### config.mk
export PLATFORM = ihp-sg13g2
export DESIGN_NAME = alu
export DESIGN_NICKNAME = d
export VERILOG_FILES = /design/src/rtl/alu_pkg.sv /design/src/rtl/alu_shifter.sv /design/src/rtl/alu.sv
export SDC_FILE = /design/constraint.sdc
export NUM_CORES = 1
export LEC_CHECK = 0
export BUFFER_PORTS_ARGS = -buffer_cell sg13g2_buf_2
export CORE_UTILIZATION = 35
export DETAILED_ROUTE_END_ITERATION = 12
export GPL_TIMING_DRIVEN = 1
export PLACE_DENSITY = 0.59
export SYNTH_ARGS = -nofsm -noshare
export SYNTH_HDL_FRONTEND = slang
export SYNTH_SLANG_ARGS = --single-unit
### constraint.sdc
create_clock -name CLK -period 3.7 [get_ports CLK]
set_clock_uncertainty 0.15 [all_clocks]
set_input_delay 0.74 -clock CLK [delete_from_list [all_inputs] [get_ports CLK]]
set_output_delay 0.74 -clock CLK [all_outputs]
set_load 0.01 [all_outputs]
### src/rtl/alu_pkg.sv
// Shared types and constants for the 8-bit ALU: opcode enum, shift kinds,
// and flag bit positions inside OutFlag.
package alu_pkg;

  // Operation select carried on FunSel.
  typedef enum logic [3:0] {
    OP_PASSA = 4'b0000,
    OP_PASSB = 4'b0001,
    OP_NOTA  = 4'b0010,
    OP_NOTB  = 4'b0011,
    OP_ADD   = 4'b0100,
    OP_ADDC  = 4'b0101,
    OP_SUB   = 4'b0110,
    OP_AND   = 4'b0111,
    OP_OR    = 4'b1000,
    OP_XOR   = 4'b1001,
    OP_LSL   = 4'b1010,
    OP_LSR   = 4'b1011,
    OP_ASL   = 4'b1100,
    OP_ASR   = 4'b1101,
    OP_CSL   = 4'b1110,
    OP_CSR   = 4'b1111
  } alu_op_e;

  // Shift kinds share the low three opcode bits so the top can pass
  // FunSel[2:0] straight through for shift operations.
  typedef enum logic [2:0] {
    SH_LSL = 3'b010,
    SH_LSR = 3'b011,
    SH_ASL = 3'b100,
    SH_ASR = 3'b101,
    SH_CSL = 3'b110,
    SH_CSR = 3'b111
  } shift_kind_e;

  // Bit positions inside the flag register.
  localparam int FLAG_Z = 3;
  localparam int FLAG_C = 2;
  localparam int FLAG_N = 1;
  localparam int FLAG_O = 0;

endpackage

### src/rtl/alu_shifter.sv
// Combinational single-bit shifter/rotator for the ALU. Returns the shifted
// value and the bit that falls off the end (used as the new carry).
module alu_shifter
  import alu_pkg::*;
#(
  parameter int WIDTH = 8
) (
  input  logic [WIDTH-1:0] a_i,
  input  shift_kind_e      kind_i,
  output logic [WIDTH-1:0] data_o,
  output logic             out_bit_o
);

  // Select the shifted data and the bit shifted out for each shift kind.
  always_comb begin
    data_o    = a_i;
    out_bit_o = 1'b0;
    case (kind_i)
      SH_LSL, SH_ASL: begin
        data_o    = {a_i[WIDTH-2:0], 1'b0};
        out_bit_o = a_i[WIDTH-1];
      end
      SH_LSR: begin
        data_o    = {1'b0, a_i[WIDTH-1:1]};
        out_bit_o = a_i[0];
      end
      SH_ASR: begin
        data_o    = {a_i[WIDTH-1], a_i[WIDTH-1:1]};
        out_bit_o = a_i[0];
      end
      SH_CSL: begin
        data_o    = {a_i[WIDTH-2:0], a_i[WIDTH-1]};
        out_bit_o = a_i[WIDTH-1];
      end
      SH_CSR: begin
        data_o    = {a_i[0], a_i[WIDTH-1:1]};
        out_bit_o = a_i[0];
      end
      default: begin
        data_o    = a_i;
        out_bit_o = 1'b0;
      end
    endcase
  end

endmodule

### src/rtl/alu.sv
// Combinational arithmetic/logic unit with a registered Z/C/N/O flag
// register. The result is purely combinational; only the flags are clocked.
// Optional build macro ALU_FLAG_WRITE_EN adds a WF input that gates flag
// updates (reset still clears the flags regardless of WF).
module alu
  import alu_pkg::*;
#(
  parameter int WIDTH = 8
) (
  input  logic             CLK,
  input  logic             RST,
`ifdef ALU_FLAG_WRITE_EN
  input  logic             WF,
`endif
  input  logic [3:0]       FunSel,
  input  logic [WIDTH-1:0] A,
  input  logic [WIDTH-1:0] B,
  output logic [WIDTH-1:0] OutALU,
  output logic [3:0]       OutFlag
);

  localparam int MSB = WIDTH - 1;

  alu_op_e          op;
  logic [3:0]       flag_q;
  logic [3:0]       flag_d;
  logic             flag_we;
  logic [WIDTH-1:0] result;
  logic [WIDTH-1:0] add_b;
  logic             add_cin;
  logic [WIDTH:0]   sum_ext;
  logic [WIDTH-1:0] shift_data;
  logic             shift_bit;
  logic             set_z;
  logic             set_n;

  assign op = alu_op_e'(FunSel);

`ifdef ALU_FLAG_WRITE_EN
  assign flag_we = WF;
`else
  assign flag_we = 1'b1;
`endif

  alu_shifter #(
    .WIDTH(WIDTH)
  ) u_shifter (
    .a_i      (A),
    .kind_i   (shift_kind_e'(FunSel[2:0])),
    .data_o   (shift_data),
    .out_bit_o(shift_bit)
  );

  // One shared adder: subtraction is A + ~B + 1, add-with-carry uses the
  // carry already stored in the flag register (not the one being computed).
  always_comb begin
    add_b   = B;
    add_cin = 1'b0;
    if (op == OP_SUB) begin
      add_b   = ~B;
      add_cin = 1'b1;
    end else if (op == OP_ADDC) begin
      add_cin = flag_q[FLAG_C];
    end
    sum_ext = {1'b0, A} + {1'b0, add_b} + {{WIDTH{1'b0}}, add_cin};
  end

  // Result mux and next-flag computation; untouched flags hold their value.
  always_comb begin
    result = '0;
    flag_d = flag_q;
    set_z  = 1'b1;
    set_n  = 1'b1;
    case (op)
      OP_PASSA: result = A;
      OP_PASSB: result = B;
      OP_NOTA:  result = ~A;
      OP_NOTB:  result = ~B;
      OP_ADD, OP_ADDC: begin
        result         = sum_ext[WIDTH-1:0];
        flag_d[FLAG_C] = sum_ext[WIDTH];
        flag_d[FLAG_O] = (A[MSB] == B[MSB]) && (sum_ext[MSB] != A[MSB]);
      end
      OP_SUB: begin
        result         = sum_ext[WIDTH-1:0];
        flag_d[FLAG_C] = sum_ext[WIDTH];
        flag_d[FLAG_O] = (A[MSB] != B[MSB]) && (sum_ext[MSB] != A[MSB]);
      end
      OP_AND: result = A & B;
      OP_OR:  result = A | B;
      OP_XOR: result = A ^ B;
      OP_LSL, OP_LSR, OP_CSL, OP_CSR: begin
        result         = shift_data;
        flag_d[FLAG_C] = shift_bit;
      end
      OP_ASL: begin
        result         = shift_data;
        flag_d[FLAG_C] = shift_bit;
        flag_d[FLAG_O] = A[MSB] ^ A[MSB-1];
      end
      OP_ASR: begin
        // Arithmetic right shift keeps the sign, so N is left as it was.
        result         = shift_data;
        flag_d[FLAG_C] = shift_bit;
        set_n          = 1'b0;
      end
      default: begin
        // Illegal/unknown select: zero result, all flags held.
        result = '0;
        set_z  = 1'b0;
        set_n  = 1'b0;
      end
    endcase
    if (set_z) begin
      flag_d[FLAG_Z] = (result == '0);
    end
    if (set_n) begin
      flag_d[FLAG_N] = result[MSB];
    end
  end

  // Flag register: reset wins over any update.
  always_ff @(posedge CLK) begin
    if (RST) begin
      flag_q <= 4'b0000;
    end else if (flag_we) begin
      flag_q <= flag_d;
    end
  end

  assign OutALU  = result;
  assign OutFlag = flag_q;

endmodule

==> results of run 1 <==
-- Yosys cell counts (8+ instances only) --
master	instances	area (um^2)
a21oi_1	32	290
a22oi_1	13	141
and2_1	8	72.6
buf_1	18	131
inv_1	16	87.1
mux2_1	9	163
nand2_1	32	232
nand3_1	22	200
nand4_1	8	87.1
nor2_1	43	312
o21ai_1	55	499
xnor2_1	18	261
-- worst paths after layout --
kind	slack [ps]	cells after the start	end	start
max	260	13	OutALU[6]	FunSel[3]
min	180	2	OutFlag[1]$_SDFFE_PP0N_	OutFlag[1]$_SDFFE_PP0N_
max reg2reg	1490	11	OutFlag[0]$_SDFFE_PP0P_	OutFlag[2]$_SDFFE_PP0P_
min reg2reg	180	2	OutFlag[1]$_SDFFE_PP0N_	OutFlag[1]$_SDFFE_PP0N_
-- per-stage QoR --
step	setup WS [ps]	hold WS [ps]	utilization, %	instances	instance area [um^2]
floorplan	678	179	-	349	3490
global placement	312	166	40.6	391	3800
detailed placement	255	179	40.6	391	3800
CTS	259	187	41.1	394	3840
global route	76.0	231	41.1	394	3840
finish	261	183	41.1	394	3840
-- critical path, cell delays in order --
cell and delay (ps):
buf_2 70, buf_1 130, nor2b_2 140, nand2_2 120
xnor2_1 150, and2_1 110, o21ai_1 310, nand3_1 150
and4_1 130, a22oi_1 100, mux2_1 200, or2_1 110
buf_2 80
-- cell families after synthesis --
kind of cell / share of synthesized area (%)
mux: 4.71
simple gates: 39.3
compound gates: 32.0
buf+inv: 10.2
xor+xnor: 7.96
other cells: 0.209
flops: 5.66
-- routing by layer --
metal	share of wire [%]	up-vias
Metal1	-	1303
Metal2	52	1120
Metal3	44	72
Metal4	4.1	0
Metal5	0	-
-- power breakdown --
| group | switching [mW] | internal [mW] |
|---|---|---|
| Sequential | 0.00149 | 0.0623 |
| Clock | 0.0121 | 0.0294 |
| Combinational | 0.109 | 0.0727 |
| Total | 0.122 | 0.164 |
-- area by class of cell --
class / instances / area, um^2
inverters: 18 / 105
flip-flops and latches: 4 / 196
tie cells: 4 / 29.0
fillers: 646 / 5500
clock buffers: 3 / 43.5
multi-input cells: 297 / 2910
repair buffers: 68 / 557
==> impl_metrics.ini, run 1 <==
[run_status]
status = finished, final reports clean

[detailed_routing]
routedWlPerCell_um = 23.6
ant_nets = 0
routed_wl_um = 9280
drt_iter0_drc = 203
wl_metal2_um = 4860
viasPerCell = 6.33
vias = 2495
first_pass_iters = 4
wl_metal4_um = 378
drc_errors = 0
wl_metal3_um = 4050

[sta]
report.final.slew_viol_count = 0
max_freq_ghz = 0.291
setup_viol = 0
finalHoldViolations = 0
tightestPinTransition_ps = 440
drv_fanout = 0
tns_ps = 0
min_period_ps = 3440
rsz0062_at_grt = no
timing.final.crit_share_pct = 92.9
slew_headroom_pct = 82.5

[critical_path]
critPathKind = input pin to output port
cp_data_required_time_ps = 2810
cp-end-kind = output port
cp-start-kind = input pin
cp_max_fo = 8
arrival_ps = 2550

[global_routing]
globalRouteTotalUtil_pct = 6.95
grt_pass1_vias = 2456
grt_antenna_before_repair = 0
grt-ovfl-total = 0
grt_max_degree = 9
grtUsagemetal3_pct = 10.5
grt_pass1_wl_um = 14900
grt_use_metal4_pct = 0
metal2_usage_pct = 18.3
grt.busiest_layer = Metal2

[synth]
yosys_most_used_dff = dfrbpq_1
synth_cell_types = 38
synth_area_um2 = 3470
yosysWarningCount = 1
synthCells = 346
ys_ff_latch = 4
yosysSeqAreaShare_pct = 5.66
synth_area_per_cell_um2 = 10.0

[cts]
cts.sinks = 4
clk_pin_slew_worst_paths_ps = 30
postCtsSetupBuffers = 0
cts_resized = 0
insertion_delay_ps = 150
cts_inserted_buffers = 3
hold_buffers = 0
max-clock-path-buffers = 2
root_buffer = buf_4
tritoncts = done
htreeDepth = 1

[pwr]
report.power.total_mw = 0.287
leakage_nw = 352
power.density_nw_per_um2 = 74.8
ir_drop_uv = 1270

[job]
maxCapViolations = 0

[floorplan]
dieWidth_um = 135
dieHeight_um = 135
coreArea_um2 = 9340
core.rowCount = 25
taps = 0
dieArea_um2 = 18100
io_pins = 34
start_util_pct = 37.1

[cells_and_area]
final_nets = 418
drive_above_1_share_pct = 12.7
layout_commonest_cell = o21ai_1
diodes = 0
final_cell_mix = 55 x o21ai_1, 43 x nor2_1, 35 x buf_2
syn_to_final_growth_pct = 10.8
largest_register_ff_count = 4

[placed_design]
routabilityCongestion = 0.492
place.port_buffers = 33
place_hpwl_um = 7680

[min_path]
hp-class = register to register
(Power assumes the default switching activity.)
==> inputs of run 2 (changes only) <==
BUFFER_PORTS_ARGS = unset   (was -buffer_cell sg13g2_buf_2)
CELL_PAD_IN_SITES_DETAIL_PLACEMENT = 0   (was unset)
CELL_PAD_IN_SITES_GLOBAL_PLACEMENT = 1   (was unset)
DONT_BUFFER_PORTS = 1   (was unset)
PLACE_DENSITY = 0.7   (was 0.59)
==> impl_metrics.ini, run 2 (synthesis gave the netlist of run 1 again) <==
[run_status]
status = finished, final reports clean

[cts]
insertion_delay_ps = 150
cts_inserted_buffers = 3
postCtsSetupBuffers = 0
cts.sinks = 4
hold_buffers = 0
cts_resized = 0
tritoncts = done
htreeDepth = 1
clk_pin_slew_worst_paths_ps = 30
max-clock-path-buffers = 2
root_buffer = buf_4

[floorplan]
core.rowCount = 25
coreArea_um2 = 9340
dieHeight_um = 135
dieWidth_um = 135
start_util_pct = 37.1
dieArea_um2 = 18100
taps = 0
io_pins = 34

[sta]
drv_fanout = 0
fin_ws_ps = 272
tightestPinTransition_ps = 493
rsz0062_at_grt = no
setup_viol = 0
tns_ps = 0
timing.final.crit_share_pct = 92.6
report.final.slew_viol_count = 0
max_freq_ghz = 0.292
slew_headroom_pct = 80.4
finalHoldViolations = 0
min_period_ps = 3430

[global_routing]
grt_pass1_wl_um = 14300
grt_pass1_vias = 2205
globalRouteTotalUtil_pct = 6.69
grt_max_degree = 34
grt-ovfl-total = 0
grt_antenna_before_repair = 0

[critical_path]
crit_chain = nor2b_1 > nand2_2 > xnor2_1 > and2_1 > o21ai_1 > buf_1 > nand3_1 > and4_1 > a22oi_1 > mux2_1 > or2_1
critPathKind = input pin to output port
cp_data_required_time_ps = 2810
crit_path_start = FunSel[1]
r2r_cells = 11
cp-start-kind = input pin
slowest_stage = o21ai_1
worst-r2r-setup-slack_ps = 1380
crit_path_max_incr_delay_ps = 310
arrival_ps = 2540
r2r_end = OutFlag[3]$_SDFF_PP0_
cp_max_fo = 23
r2r-start = OutFlag[2]$_SDFFE_PP0P_
cp-end-kind = output port

[detailed_routing]
routedWlPerCell_um = 27.0
drt_iter0_drc = 142
viasPerCell = 7.02
drc_errors = 0
routed_wl_um = 8970
vias = 2329
ant_nets = 0
first_pass_iters = 4

[cells_and_area]
diodes = 0
layout_commonest_cell = o21ai_1
drive_above_1_share_pct = 4.52
syn_to_final_growth_pct = -4.03
multi_input_area_um2 = 2910
num-fill-cells = 669
final_cell_mix = 55 x o21ai_1, 43 x nor2_1, 32 x a21oi_1, 32 x nand2_1, 22 x nand3_1
final_nets = 356
largest_register_ff_count = 4
seqCellArea_um2 = 196

[placed_design]
place_hpwl_um = 6890
post-place-ws_ps = 304
routabilityCongestion = 0.464
place.port_buffers = 0

[min_path]
hp-class = register to register
min_delay_path_depth = 2
min-delay-start = OutFlag[1]$_SDFFE_PP0N_
holdPathEnd = OutFlag[1]$_SDFFE_PP0N_

[pwr]
ir_drop_uv = 1070
leakage_nw = 378
power.density_nw_per_um2 = 71.5

[job]
maxCapViolations = 0
-- run 2: changes by cell type in the layout (fill, tap and decap cells not counted), sizes merged --
cell  before  now
buf       71    9
-- run 2: routing by layer --
layer | GRT usage (%) | vias to the layer above | wire, um
Metal1 | - | 1180 | -
Metal3 | 10.2 | 61 | 4050
Metal2 | 17.3 | 1088 | 4750
Metal4 | 0 | 0 | 182
Metal5 | 0 | - | 0
-- run 2: worst max-delay path: cells and delay by family --
kind	cells	cell delay, ps
AND/OR/NAND/NOR	6	850
AO/OA/AOI/OAI	2	400
multiplexers	1	200
XOR/XNOR	1	170
buffers and inverters	1	190
-- run 2: per-stage QoR --
step | utilization [%] | power (mW) | instance area [um^2] | cells | hold WS [ps]
2_1_floorplan | - | 0.191 | 3490 | 349 | 179
3_3_place_gp | 35.1 | 0.197 | 3280 | 329 | 209
3_5_place_dp | 35.1 | 0.197 | 3280 | 329 | 213
4_1_cts | 35.6 | 0.237 | 3330 | 332 | 222
5_1_grt | 35.6 | 0.256 | 3330 | 332 | 239
6_report | 35.6 | 0.238 | 3330 | 332 | 218
-- run 2: final cells by class --
cell class              instances  share of cell area, %
flip-flops and latches          4                   5.89
inverters                      18                   3.16
clock buffers                   3                   1.31
multi-input cells             297                   87.5
repair buffers                  6                   1.31
tie cells                       4                  0.873
-- run 2: how the worst max path moves through the flow --
stage | end | slack (ps) | depth (start not counted)
floorplan | OutALU[6] | 680 | 13
global placement | OutALU[6] | 380 | 11
detailed placement | OutALU[6] | 300 | 11
CTS | OutALU[6] | 300 | 11
global route | OutALU[6] | 110 | 11
finish | OutALU[6] | 270 | 11
-- run 2: power breakdown --
part           internal [mW]  switching (mW)
sequential            0.0623         0.00240
clock                 0.0293         0.00988
combinational         0.0554          0.0780
total                  0.147          0.0903
==> inputs of run 3 (changes only) <==
ABC_AREA = 1   (was unset)
PLACE_DENSITY = 0.71   (was 0.7)
==> impl_metrics.ini, run 3 <==
[critical_path]
critPathKind = input pin to output port
cp-end-kind = output port
cp_max_fo = 6
cp-start-kind = input pin
arrival_ps = 2380
cp_data_required_time_ps = 2810

[sta]
finalHoldViolations = 0
tns_ps = 0
setup_viol = 0
max_freq_ghz = 0.306
drv_fanout = 0
min_period_ps = 3270
rsz0062_at_grt = no
report.final.slew_viol_count = 0
tightestPinTransition_ps = 392
slew_headroom_pct = 84.3
timing.final.crit_share_pct = 88.4

[cells_and_area]
layout.cells.non_filler = 235
diodes = 0
final_cell_mix = 31 x inv_1, 27 x nand2_1, 24 x o21ai_1, 24 x nor2_1, 20 x a21oi_1
layout_commonest_cell = inv_1
finalInstanceArea_um2 = 2280
drive_above_1_share_pct = 8.94
num-fill-cells = 424
final_nets = 259
largest_register_ff_count = 4
syn_to_final_growth_pct = 2.61

[synth]
synth_area_per_cell_um2 = 9.68
synthCells = 230
yosys_most_used_dff = dfrbpq_1
yosysWarningCount = 1
synth_area_um2 = 2230
yosysMostFrequentCell = inv_1
yosys.area.top_type = o21ai_1
yosysTopAreaCellShare_pct = 9.78
ys_ff_latch = 4
ys_top_cells_by_count = 31 x inv_1, 27 x nand2_1, 24 x nor2_1, 24 x o21ai_1, 20 x a21oi_1
ys_top_cells_by_area = o21ai_1 9.8%, dfrbpq_1 8.8%, nand2_1 8.8%
yosysSeqAreaShare_pct = 8.80
synth_cell_types = 27

[pwr]
pwr-share-clk_pct = 21.8
report.power.total_mw = 0.193
power.switching_mw = 0.0699
switching_share_pct = 36.3
power.density_nw_per_um2 = 84.4
ir_drop_uv = 381
leakage_nw = 234
seqPwrFrac_pct = 33.3
intPower_mw = 0.123
comb_power_share_pct = 45.0

[detailed_routing]
viasPerCell = 6.63
routedWlPerCell_um = 24.0
drc_errors = 0
first_pass_iters = 4
ant_nets = 0
routed_wl_um = 5650
vias = 1558
drt_iter0_drc = 101

[placed_design]
dp.cells = 232
place.port_buffers = 0
place_hpwl_um = 4550
routabilityCongestion = 0.471
place_area_um2 = 2240

[cts]
cts_resized = 0
clk_pin_slew_worst_paths_ps = 30
cts.sinks = 4
htreeDepth = 1
cts_inserted_buffers = 3
postCtsSetupBuffers = 0
root_buffer = buf_4
insertion_delay_ps = 160
tritoncts = done
max-clock-path-buffers = 2
hold_buffers = 0

[global_routing]
grt_pass1_vias = 1453
grt-ovfl-total = 0
grt_antenna_before_repair = 0
grt_pass1_wl_um = 8780
grt_max_degree = 11
globalRouteTotalUtil_pct = 5.93

[floorplan]
dieHeight_um = 115
io_pins = 34
coreArea_um2 = 5990
core.rowCount = 20
dieArea_um2 = 13200
start_util_pct = 37.2
taps = 0
dieWidth_um = 115

[job]
maxCapViolations = 0

[run_status]
status = finished, final reports clean

[min_path]
hp-class = register to register
-- run 3: critical path, cell delays in order --
cell and delay, ps:
inv_4 20, nor2_2 100, nand2_2 120, buf_1 210, xnor2_1 150, xor2_1 170
nand2_2 80, nand2_2 50, nand2_2 60, nand2_2 40, nand2_2 60, nand2_2 50
nand2_2 50, nand2_2 50, nand2_2 80, nand3_1 50, nand2_1 50, nor2b_1 90
nand2b_1 140
-- run 3: worst paths after layout --
check | to | slack [ps] | depth (start not counted) | start
worst max-delay path | OutALU[7] | 430 | 19 | FunSel[1]
worst min-delay path | OutFlag[1]$_SDFFE_PP0N_ | 240 | 3 | OutFlag[1]$_SDFFE_PP0N_
worst max register to register | OutFlag[3]$_SDFF_PP0_ | 1730 | 15 | OutFlag[2]$_SDFFE_PP0P_
worst min register to register | OutFlag[1]$_SDFFE_PP0N_ | 240 | 3 | OutFlag[1]$_SDFFE_PP0N_
-- run 3: cell type report --
cell class	instances	area, um^2	area share (%)
clock buffer	3	43.5	1.91
inverter	33	187	8.18
multi-input combinational	187	1800	78.8
sequential	4	196	8.58
tie	4	29.0	1.27
timing repair buffer	4	29.0	1.27
-- run 3: routing by layer --
layer   wire length (um)  vias to the layer above  global-route usage (%)
Metal1                 -                      797                       -
Metal2              2770                      726                    14.1
Metal3              2670                       35                    10.1
Metal4               211                        0                       0
Metal5                 0                        -                       0
-- run 3: kinds of logic after synthesis --
logic type	count (synthesis)	share of synthesized area [%]
AO/OA/AOI/OAI	69	31.2
XOR/XNOR	14	9.13
buffers and inverters	38	10.0
flip-flops	4	8.80
other	1	0.326
AND/OR/NAND/NOR	104	40.5
-- run 3: per-stage QoR --
step | util (%) | hold slack [ps] | setup slack, ps
floorplan | - | 189 | 666
global placement | 37.4 | 235 | 471
detailed placement | 37.4 | 234 | 434
CTS | 38.2 | 243 | 427
global route | 38.2 | 271 | 260
finish | 38.2 | 238 | 428
-- run 3: power by group through the flow --
stage	Clock (mW)	Combinational, mW	Sequential (mW)
2_1_floorplan	0	0.0721	0.0640
3_3_place_gp	0	0.0865	0.0648
3_5_place_dp	0	0.0864	0.0648
4_1_cts	0.0430	0.0866	0.0644
5_1_grt	0.0457	0.0975	0.0645
6_report	0.0419	0.0866	0.0642
